File: src/rtl/xbtn_debounce.sv
// Push-button conditioner: two-flop synchroniser, per-button debounce FSM and sticky press-event latch.
// Optional macro BTN_AUTOREPEAT_EN re-sets the event bit every REPEAT_CYCLES while a button stays held.
//
// state       | meaning
// ------------+--------------------------------------------------
// IDLE        | button released and stable
// DEB_PRESS   | synchronised input high, counting towards accept
// PRESSED     | button accepted as held, btn_level = 1
// DEB_RELEASE | synchronised input low, counting towards release
module xbtn_debounce #(
   parameter int N_BTN         = 4,
   parameter int DB_CYCLES     = 1000000,
   parameter int CNT_W         = 20,
   parameter int REPEAT_CYCLES = 25000000
) (
   input  logic             clk,
   input  logic             rst,
   input  logic [N_BTN-1:0] btn_in,
   input  logic             rd_clr,
   output logic [N_BTN-1:0] btn_level,
   output logic [N_BTN-1:0] btn_event
);

   typedef enum logic [1:0] {
      IDLE        = 2'd0,
      DEB_PRESS   = 2'd1,
      PRESSED     = 2'd2,
      DEB_RELEASE = 2'd3
   } state_t;

   localparam logic [CNT_W-1:0] CNT_LAST = CNT_W'(DB_CYCLES - 1);

   logic [N_BTN-1:0] s1_q;
   logic [N_BTN-1:0] s2_q;
   logic [N_BTN-1:0] set_d;
   logic [N_BTN-1:0] event_d;
   logic [N_BTN-1:0] event_q;

   always_ff @(posedge clk) begin
      if (rst) begin
         s1_q <= '0;
         s2_q <= '0;
      end else begin
         s1_q <= btn_in;
         s2_q <= s1_q;
      end
   end

   for (genvar gi = 0; gi < N_BTN; gi++) begin : g_btn
      state_t           state_q;
      logic [CNT_W-1:0] cnt_q;
      logic             level_q;
      logic             hit_press;

      assign hit_press = (state_q == DEB_PRESS) && s2_q[gi] && (cnt_q == CNT_LAST);

      always_ff @(posedge clk) begin
         if (rst) begin
            state_q <= IDLE;
            cnt_q   <= '0;
            level_q <= 1'b0;
         end else begin
            case (state_q)
               IDLE: begin
                  if (s2_q[gi]) begin
                     state_q <= DEB_PRESS;
                     cnt_q   <= '0;
                  end
               end
               DEB_PRESS: begin
                  if (!s2_q[gi]) begin
                     state_q <= IDLE;
                  end else if (cnt_q == CNT_LAST) begin
                     state_q <= PRESSED;
                     level_q <= 1'b1;
                  end else begin
                     cnt_q <= cnt_q + CNT_W'(1);
                  end
               end
               PRESSED: begin
                  if (!s2_q[gi]) begin
                     state_q <= DEB_RELEASE;
                     cnt_q   <= '0;
                  end
               end
               DEB_RELEASE: begin
                  // a short low glitch returns straight to PRESSED without a new event
                  if (s2_q[gi]) begin
                     state_q <= PRESSED;
                  end else if (cnt_q == CNT_LAST) begin
                     state_q <= IDLE;
                     level_q <= 1'b0;
                  end else begin
                     cnt_q <= cnt_q + CNT_W'(1);
                  end
               end
               default: begin
                  state_q <= IDLE;
                  cnt_q   <= '0;
                  level_q <= 1'b0;
               end
            endcase
         end
      end

      assign btn_level[gi] = level_q;

`ifdef BTN_AUTOREPEAT_EN
      localparam int REP_W = (REPEAT_CYCLES > 2) ? $clog2(REPEAT_CYCLES) : 1;
      localparam logic [REP_W-1:0] REP_LAST = REP_W'(REPEAT_CYCLES - 1);

      logic [REP_W-1:0] rep_q;
      logic             hit_rep;

      // counter only advances while the button stays settled in PRESSED
      assign hit_rep = (state_q == PRESSED) && s2_q[gi] && (rep_q == REP_LAST);

      always_ff @(posedge clk) begin
         if (rst) begin
            rep_q <= '0;
         end else if ((state_q == PRESSED) && s2_q[gi]) begin
            rep_q <= hit_rep ? '0 : rep_q + REP_W'(1);
         end else begin
            rep_q <= '0;
         end
      end

      assign set_d[gi] = hit_press | hit_rep;
`else
      assign set_d[gi] = hit_press;
`endif
   end

   // a bit being set wins over a simultaneous read-clear
   assign event_d = set_d | (event_q & ~{N_BTN{rd_clr}});

   always_ff @(posedge clk) begin
      if (rst) begin
         event_q <= '0;
      end else begin
         event_q <= event_d;
      end
   end

   assign btn_event = event_q;

endmodule

File: config.mk
export PLATFORM = asap7
export DESIGN_NAME = xbtn_debounce
export DESIGN_NICKNAME = d
export VERILOG_FILES = /design/src/rtl/xbtn_debounce.sv
export SDC_FILE = /design/constraint.sdc
export NUM_CORES = 1
export LEC_CHECK = 0
export BUFFER_PORTS_ARGS = -buffer_cell BUFx2_ASAP7_75t_R
export CAP_MARGIN = 20
export CORE_ASPECT_RATIO = 1.75
export CORE_UTILIZATION = 30
export CORNER = TC
export CTS_CLUSTER_DIAMETER = 20
export DETAILED_ROUTE_END_ITERATION = 8
export HOLD_SLACK_MARGIN = 12.0
export PLACE_DENSITY = 0.53
export SYNTH_ARGS = -nofsm -noshare
export SYNTH_HDL_FRONTEND = slang
export SYNTH_SLANG_ARGS = --single-unit
export TNS_END_PERCENT = 1
File: constraint.sdc
# times in ps, capacitances in fF
create_clock -name clk -period 648 [get_ports clk]
set_input_delay 64.8 -clock clk [delete_from_list [all_inputs] [get_ports clk]]
set_output_delay 64.8 -clock clk [all_outputs]
set_load 1 [all_outputs]
==> results of run 1 <==
==> final timing paths <==
| kind | start | to | slack [ps] | depth (start not counted) |
|---|---|---|---|---|
| worst min-delay path | btn_in[0] | s1_q[0] | 25 | 2 |
| worst min register to register | s1_q[2] | s2_q[2] | 50 | 1 |
| worst max-delay path | g_btn[1].cnt_q[7] | g_btn[1].cnt_q[19] | 273 | 6 |
| worst max register to register | g_btn[1].cnt_q[7] | g_btn[1].cnt_q[19] | 273 | 6 |
==> synthesized netlist by cell type (2+ instances only) <==
library cell,instances,area [µm²]
AND3x1,32,2.799
AO211x2,2,0.4666
AOI211x1,5,0.8748
AND2x2,22,1.925
NAND2x1,22,1.925
BUFx3,2,0.1750
XNOR2x2,4,0.6415
AO31x2,2,0.4666
AO21x1,66,5.774
NAND3x1,2,0.3208
OR5x1,13,1.516
OR2x2,23,2.012
DFFHQNx1,104,30.33
AO22x1,7,0.9185
INVx1,84,3.674
NOR2x1,37,3.237
OA211x2,15,1.750
OA21x2,26,2.654
OR4x1,27,2.756
XOR2x2,5,0.8019
OR3x1,40,3.499
NOR3x1,9,1.443
AOI21x1,16,1.866
AO32x1,7,0.8165
BUFx2,29,2.114
AND5x1,8,0.9331
AND4x1,14,1.429
OAI21x1,26,3.033
==> state kept, by name, indices dropped and copies added, names as in the netlist <==
| register | cells |
|---|---|
| g_btn.cnt_q | 80 |
| g_btn.state_q | 8 |
| btn_event | 4 |
| g_btn.level_q | 4 |
| s1_q | 4 |
| s2_q | 4 |
==> layout by cell type, fill, tap and decap left out, drive strengths merged, types with 2 or more instances in the layout <==
master  netlist  routed
BUF          31      26
AO21         66      66
NAND2        22      22
AND3         32      32
AOI21        16      16
NAND3         2       2
OR5          13      13
AO22          7       7
OAI21        26      26
OA211        15      15
XNOR2         4       4
AND4         14      14
OR2          23      23
XOR2          5       5
AOI211        5       5
AO32          7       7
AO31          2       2
AND2         22      22
NOR3          9       9
OR4          27      27
DFFHQN      104     104
OR3          40      40
AND5          8       8
NOR2         37      37
OA21         26      26
AO211         2       2
INV          84      89
==> per-stage QoR <==
stage                     instance area (µm²)  total power, µW  utilization [%]  hold slack, ps  setup slack [ps]
final                                   86.43            329.5            32.36           24.84             272.8
after global routing                    86.43            339.1            32.36           20.87             261.4
after CTS                               86.43            332.8            32.36           22.60             276.8
after detailed placement                84.23            212.6            31.53           51.08             280.6
after global placement                  84.23            212.5            31.53           51.07             285.8
after floorplan                         80.66            210.8                -           48.86             314.4
==> cell families after synthesis <==
kind of cell              after synthesis  share of synthesized area [%]
and+or+nand+nor                       249                          29.50
AOI/OAI and AO/OA                     175                          23.72
buffers and inverters                 115                          7.393
DFF                                   104                          37.60
xor gates and xnor gates                9                          1.790
==> routing by layer <==
| layer | share of wire, % | up-vias |
|---|---|---|
| M7 | 0 | - |
| M6 | 0 | 0 |
| M5 | 2.5 | 0 |
| M4 | 5.2 | 29 |
| M3 | 57 | 200 |
| M2 | 36 | 3037 |
| M1 | - | 2287 |
==> power by group <==
group | leakage, µW | switching, µW | internal (µW)
sequential | 0.0228 | 0.874 | 190
clock | 0.00292 | 69.6 | 55.1
combinational | 0.0488 | 8.71 | 5.19
==> area by class of cell <==
class	count	area share (%)
Timing Repair Buffer	16	1.383
Multi-Input combinational cell	433	51.33
Inverter	84	4.251
Clock inverter	5	0.5904
Clock buffer	10	1.957
Tap cell	160	5.398
Sequential cell	104	35.09
==> flow_metrics.env, run 1 <==
export IMPL_die_h_um=23.69
export IMPL_hpwl_um=1128
export IMPL_max_cap_viol_count=0
export IMPL_cts_reportedPaths_clkPinSlew_ps=20
export IMPL_syn_num_nets=659
export IMPL_drive_gt1_share_pct=20.25
export IMPL_start_kind="flip-flop"
export IMPL_cp_required_ps=700
export IMPL_fillCellCount=1228
export IMPL_drt_iter0_markers=77
export IMPL_fmax_mhz=2665
export IMPL_grt_pass1_vias=5392
export IMPL_setup_violations=0
export IMPL_route_m4_wl_um=80
export IMPL_portBuffers=14
export IMPL_insertion_delay_ps=58
export IMPL_drv_slew=0
export IMPL_hold_viol=0
export IMPL_ys_seq_elements=104
export IMPL_ant_nets=0
export IMPL_gp_congestion=0.5778
export IMPL_status="finished clean"
export IMPL_start_util_pct=30.20
export IMPL_io_pins=15
export IMPL_critPathBufInv=0
export IMPL_synth_async_reset_ratio_pct=0
export IMPL_power_leakage_uw=0.07457
export IMPL_final_cells=812
export IMPL_num_rows=80
export IMPL_rsz0062_at_grt="false"
export IMPL_grtUsagem2_pct=11.07
export IMPL_dp_cells=797
export IMPL_crit_chain="AND4x1, AND5x1, AND4x1, AOI211x1, AO21x1, AO21x1"
export IMPL_worst_slew_pin_slew_ps=169.0
export IMPL_n_antenna_cell=0
export IMPL_multi_input_area_um2=44.37
export IMPL_ys_flop_type="DFFHQNx1"
export IMPL_postCtsHoldBufs=0
export IMPL_cp_data_arrival_time_ps=427
export IMPL_cts_sinks=104
export IMPL_max_slew_margin_pct=47.19
export IMPL_core_area_um2=267.1
export IMPL_cts_root_buf="BUFx8"
export IMPL_grt_busiest_layer="M3"
export IMPL_firstDrtPassIters=3
export IMPL_peakVddDrop_v=0.001073
export IMPL_die_w_um=14.39
export IMPL_wl_m3_um=877
export IMPL_end_kind="flip-flop"
export IMPL_wl_um=1549
export IMPL_cp_slowest_cell="AOI211x1"
export IMPL_hp_class="in2reg"
export IMPL_synthToLayoutAreaGrowth_pct=7.158
export IMPL_ys_warnings_count=1
export IMPL_syn_cell_area_um2=80.66
export IMPL_worst_path_largest_cell_delay_ps=89
export IMPL_cts_resized=0
export IMPL_p_per_area_nw_per_um2=3813
export IMPL_fin_tns_setup_ps=0
export IMPL_seq_area_frac_synth_pct=37.60
export IMPL_regArea_um2=30.33
export IMPL_synth_distinct_cells=31
export IMPL_wl_m2_um=553
export IMPL_cts_path_max_buffers=2
export IMPL_grt_overflow=0
export IMPL_wl_per_cell_um=1.908
export IMPL_post_route_drc_count=0
export IMPL_grt_pass1_wl_um=2544
export IMPL_numCtsBuffers=9
export IMPL_via_per_inst=6.839
export IMPL_fin_crit_sh_pct=57.90
export IMPL_m3_usage_pct=13.20
export IMPL_synth_area_per_cell_um2=0.1237
export IMPL_postCtsSetupBuffers=0
export IMPL_fin_skew_ps=3.815
export IMPL_crit_family="compound AO/OA/AOI/OAI gates"
export IMPL_die_area_um2=341.0
export IMPL_grt_max_degree=44
export IMPL_htree_num_levels=3
export IMPL_cts_tree="built"
export IMPL_final_min_clock_period_ps=375.2
export IMPL_grt_use_m4_pct=1.451
export IMPL_layout_nets=655
export IMPL_grt_usage_pct=5.745
export IMPL_path_class="reg2reg"
export IMPL_synth_cells=652
export IMPL_crit_fanout=15
export IMPL_vias=5553
Power figures use the tool's default switching activity.
==> run 2, diff against run 1 <==
PLACE_DENSITY = 0.54   (was 0.53)
clock period = 329 ps   (was 648 ps; I/O delays follow)
==> run 2 against run 1 <==
Total power grew 120%. Clock-buffer cell count increased by 1. Maximum frequency rose by 17%. Routed wire length increased by 4.8%. Flip-flop and latch count stayed put. Final cell count increased by 7.1%. Critical path type unchanged. Combinational power rose by 120%. Clock skew grew 0.34 ps. Global-route usage rose by 0.22 points. First-iteration DRC count increased by 26%. Largest power group unchanged. Sequential share of layout area decreased by 2.2 points. Design area increased by 6.7%.
==> flow_metrics.env, run 2 (synthesized netlist as in run 1, its figures left out) <==
export IMPL_setup_violations=0
export IMPL_post_route_drc_count=0
export IMPL_regArea_um2=30.34
export IMPL_synthToLayoutAreaGrowth_pct=14.39
export IMPL_fmax_mhz=3106
export IMPL_multi_input_area_um2=44.37
export IMPL_die_w_um=14.39
export IMPL_hp_start="rd_clr"
export IMPL_ff2ff_path_depth=6
export IMPL_cts_reportedPaths_clkPinSlew_ps=22
export IMPL_cp_required_ps=383
export IMPL_peakVddDrop_v=0.002643
export IMPL_portBuffers=14
export IMPL_ant_nets=0
export IMPL_via_per_inst=6.626
export IMPL_num_rows=80
export IMPL_final_min_clock_period_ps=322.0
export IMPL_final_core_util_pct=34.54
export IMPL_numCtsBuffers=9
export IMPL_layout_nets=712
export IMPL_r2r_end="g_btn[0].cnt_q[19]"
export IMPL_wl_per_cell_um=1.866
export IMPL_fin_ws_ps=7.013
export IMPL_wl_m2_um=588
export IMPL_htree_num_levels=3
export IMPL_top_register="g_btn.cnt_q"
export IMPL_dpl_worst_slack_ps=11.76
export IMPL_max_slew_margin_pct=65.67
export IMPL_fin_crit_sh_pct=97.87
export IMPL_grt_pass1_vias=5600
export IMPL_status="finished clean"
export IMPL_max_cap_viol_count=0
export IMPL_die_h_um=23.69
export IMPL_wl_m3_um=922
export IMPL_path_class="reg2reg"
export IMPL_io_pins=15
export IMPL_cp_startpoint="g_btn[0].cnt_q[0]"
export IMPL_rr_startpoint="g_btn[0].cnt_q[0]"
export IMPL_drv_slew=0
export IMPL_fin_hold_ws_ps=23.49
export IMPL_grt_overflow=0
export IMPL_gp_congestion=0.5501
export IMPL_fin_skew_ps=4.158
export IMPL_p_per_area_nw_per_um2=7860
export IMPL_hpwl_um=1187
export IMPL_fillCellCount=1302
export IMPL_largest_register_ffs=80
export IMPL_hp_class="in2reg"
export IMPL_grt_usage_pct=5.964
export IMPL_end_kind="flip-flop"
export IMPL_hold_viol=0
export IMPL_cts_sinks=104
export IMPL_rsz0062_at_grt="true"
export IMPL_grt_max_degree=33
export IMPL_power_leakage_uw=0.08673
export IMPL_drt_iter0_markers=97
export IMPL_regToRegSetupSlack_ps=7
export IMPL_drive_gt1_share_pct=26.90
export IMPL_cts_tree="built"
export IMPL_start_kind="flip-flop"
export IMPL_cts_root_buf="BUFx8"
export IMPL_die_area_um2=341.0
export IMPL_reg_top3="g_btn.cnt_q: 80 flops, g_btn.state_q: 8 flops"
export IMPL_firstDrtPassIters=4
export IMPL_postCtsSetupBuffers=0
export IMPL_n_antenna_cell=0
export IMPL_worst_slew_pin_slew_ps=109.9
export IMPL_start_util_pct=30.20
export IMPL_cp_data_arrival_time_ps=376
export IMPL_layout_common_cells="DFFHQNx1, INVx1, AO21x1"
export IMPL_min_path_cells=4
export IMPL_endpoint="g_btn[0].cnt_q[19]"
export IMPL_crit_fanout=7
export IMPL_vias=5765
export IMPL_core_area_um2=267.1
export IMPL_wl_um=1623
export IMPL_insertion_delay_ps=58
export IMPL_route_m4_wl_um=64
export IMPL_cts_path_max_buffers=2
export IMPL_dp_cells=845
export IMPL_final_cells=870
export IMPL_layout_cells_most_common="DFFHQNx1"
export IMPL_grt_pass1_wl_um=2619
==> run 2: cell count changes in the layout (fill, tap and decap cells not counted), sizes merged <==
| cell | previous run | this run |
|---|---|---|
| BUF | 26 | 84 |
==> run 2: critical path, stage by stage, from the launching register on <==
cell and delay (ps):
DFFHQNx1 72, OR5x1 54, OR3x1 45, OR4x1 46, OR4x1 45, AO22x1 32
OA21x2 25
==> run 2: timing repair <==
action,CTS,global route
endpoints found under the setup margin,0,4
hold buffers,9,0
endpoints found under the hold margin,8,0
resized for setup,0,1
==> run 2: worst min-delay path by stage <==
stage                        end  slack [ps]
floorplan                s1_q[0]          39
global placement         s2_q[1]          49
detailed placement       s2_q[1]          50
CTS                 btn_event[2]          20
global route        btn_event[2]          22
finish              btn_event[2]          23
==> run 2: through the flow <==
| step | setup TNS, ps | total power, µW | cell area, µm² |
|---|---|---|---|
| detailed placement | 0 | 420.0 | 88.54 |
| global placement | 0 | 420.0 | 88.54 |
| finish | 0 | 725.2 | 92.26 |
| global route | -1.053 | 741.5 | 92.26 |
| floorplan | -0.5295 | 415.1 | 80.67 |
| CTS | 0 | 730.2 | 92.25 |
==> run 2: final cells by class <==
type / count / share of cell area (%)
Clock inverter: 5 / 0.6479
Timing Repair Buffer: 73 / 6.685
Tap cell: 160 / 5.057
Clock buffer: 11 / 2.655
Multi-Input combinational cell: 433 / 48.09
Inverter: 84 / 3.982
Sequential cell: 104 / 32.89
==> run 2: per-layer routing <==
metal	GRT usage, %	share of wire [%]
M6	0	0
M5	2.435	3.0
M4	1.094	3.9
M7	0	0
M3	14.08	57
M2	11.05	36
==> run 2: power breakdown <==
part | internal [µW] | switching [µW] | leakage, µW
registers | 374 | 1.63 | 0.0229
clock network | 165 | 154 | 0.00437
logic | 12.6 | 18.1 | 0.0595
total | 552 | 174 | 0.0867
==> run 3, diff against run 2 <==
SETUP_SLACK_MARGIN = 50.0   (was not set)
==> run 3 against run 2 <==
Non-clock buffer count up 18. Core utilization up 0.50 points. Maximum frequency up 5.1%. Largest cell class unchanged. Setup slack better by 16 ps. Worst hold slack better by 0.45 ps. Total power down 8.2%.
==> flow_metrics.env, run 3 (synthesized netlist as in run 1, its figures left out) <==
export IMPL_status="finished clean"
export IMPL_regArea_um2=30.34
export IMPL_max_slew_margin_pct=68.42
export IMPL_cts_root_buf="BUFx8"
export IMPL_cts_path_max_buffers=2
export IMPL_htree_num_levels=3
export IMPL_start_kind="flip-flop"
export IMPL_wl_per_cell_um=1.864
export IMPL_via_per_inst=6.555
export IMPL_fin_tns_setup_ps=0
export IMPL_final_min_clock_period_ps=306.2
export IMPL_hold_viol=0
export IMPL_num_rows=80
export IMPL_n_antenna_cell=0
export IMPL_vias=5821
export IMPL_gp_congestion=0.5637
export IMPL_final_core_util_pct=35.04
export IMPL_crit_fanout=6
export IMPL_peakVddDrop_v=0.002075
export IMPL_ant_nets=0
export IMPL_die_w_um=14.39
export IMPL_p_per_area_nw_per_um2=7109
export IMPL_reg_top3="g_btn.cnt_q: 80 flops, g_btn.state_q: 8 flops"
export IMPL_multi_input_area_um2=44.47
export IMPL_combinationalPowerShare_pct=4.8
export IMPL_placed_area_um2=88.54
export IMPL_worst_slew_pin_slew_ps=101.1
export IMPL_wl_um=1655
export IMPL_cp_required_ps=374
export IMPL_die_h_um=23.69
export IMPL_hpwl_um=1212
export IMPL_die_area_um2=341.0
export IMPL_fmax_mhz=3265
export IMPL_drive_gt1_share_pct=29.26
export IMPL_fin_skew_ps=4.514
export IMPL_core_area_um2=267.1
export IMPL_firstDrtPassIters=3
export IMPL_post_route_drc_count=0
export IMPL_rsz0062_at_grt="true"
export IMPL_power_leakage_uw=0.08971
export IMPL_cts_reportedPaths_clkPinSlew_ps=21
export IMPL_drv_slew=0
export IMPL_grt_overflow=0
export IMPL_fin_crit_sh_pct=93.08
export IMPL_end_kind="flip-flop"
export IMPL_layout_common_cells="DFFHQNx1, INVx1, AO21x1"
export IMPL_synthToLayoutAreaGrowth_pct=16.03
export IMPL_p_clk_share_pct=38.8
export IMPL_max_cap_viol_count=0
export IMPL_post_route_cell_area_um2=93.59
export IMPL_largest_register_ffs=80
export IMPL_numCtsBuffers=9
export IMPL_io_pins=15
export IMPL_seqPwrFrac_pct=56.4
export IMPL_grt_usage_pct=6.048
export IMPL_grt_max_degree=33
export IMPL_layout_cells_most_common="DFFHQNx1"
export IMPL_setup_violations=0
export IMPL_netSwitchingFraction_pct=24.11
export IMPL_portBuffers=14
export IMPL_grt_pass1_vias=5594
export IMPL_cp_startpoint="g_btn[2].cnt_q[1]"
export IMPL_rr_startpoint="g_btn[2].cnt_q[1]"
export IMPL_hp_class="in2reg"
export IMPL_fillCellCount=1321
export IMPL_switching_power_uw=160.4
export IMPL_cts_tree="built"
export IMPL_start_util_pct=30.20
export IMPL_grt_pass1_wl_um=2637
export IMPL_p_int_uw=504.8
export IMPL_drt_iter0_markers=72
export IMPL_fin_hold_ws_ps=23.95
export IMPL_insertion_delay_ps=59
export IMPL_top_register="g_btn.cnt_q"
export IMPL_hp_start="rst"
export IMPL_cts_sinks=104
export IMPL_layout_nets=730
export IMPL_path_class="reg2reg"
export IMPL_cp_data_arrival_time_ps=351
run 3: cell types whose count changed in the layout (fill, tap and decap cells not counted), sizes merged:
cell	change
BUF	+18
CKINVDC	+1
INV	-1
run 3: timing repair:
| action | CTS | global route |
|---|---|---|
| setup endpoints to repair | 70 | 73 |
| pin swaps | 7 | 6 |
| hold buffers | 9 | 0 |
| gates resized for setup | 5 | 0 |
| setup buffers | 16 | 4 |
| gates cloned | 0 | 0 |
| hold endpoints to repair | 8 | 0 |
run 3: per-layer routing:
layer  part of all wire, %  routed length [µm]  track usage, %  vias up
M4                     3.4                  56           1.439       23
M1                       -                   -               -     2438
M5                     2.2                  36           1.876        0
M2                      36                 599           10.83     3228
M6                       0                   0               0        0
M7                       0                   0               0        -
M3                      58                 963           14.77      132
run 3: through the flow:
step | std cells | power, µW | setup WS [ps]
2_1_floorplan | 652 | 415.1 | 0.2034
3_3_place_gp | 843 | 420.9 | 12.48
3_5_place_dp | 843 | 420.8 | 10.63
4_1_cts | 884 | 671.0 | 23.86
5_1_grt | 888 | 683.1 | 16.82
6_report | 888 | 665.4 | 22.76
run 3: final timing paths:
path / to / slack (ps) / depth (start not counted)
worst max-delay path: g_btn[2].cnt_q[18] / 23 / 6
worst min-delay path: g_btn[2].cnt_q[9] / 24 / 3
worst max register to register: g_btn[2].cnt_q[18] / 23 / 6
worst min register to register: s2_q[3] / 46 / 1
run 3: final cells by class:
| type | instances | area share [%] |
|---|---|---|
| timing repair buffer | 91 | 8.459 |
| multi-input combinational | 433 | 47.52 |
| clock buffer | 11 | 1.979 |
| tap | 160 | 4.985 |
| clock inverter | 5 | 0.7166 |
| sequential | 104 | 32.42 |
| inverter | 84 | 3.926 |
run 3: worst max-delay path, cell delays in order (launching register included):
cell      delay (ps)
DFFHQNx1          62
OR5x2             68
OR5x1             56
OR3x1             37
OR4x1             40
OA21x2            19
NOR2x1            10
run 3: power by group through the flow:
| stage | clock network [µW] | registers [µW] | logic, µW |
|---|---|---|---|
| after floorplan | 0 | 391 | 24.4 |
| after global placement | 0 | 391 | 30.0 |
| after detailed placement | 0 | 391 | 30.0 |
| after CTS | 263 | 376 | 31.9 |
| after global routing | 274 | 375 | 33.4 |
| final | 258 | 376 | 31.6 |
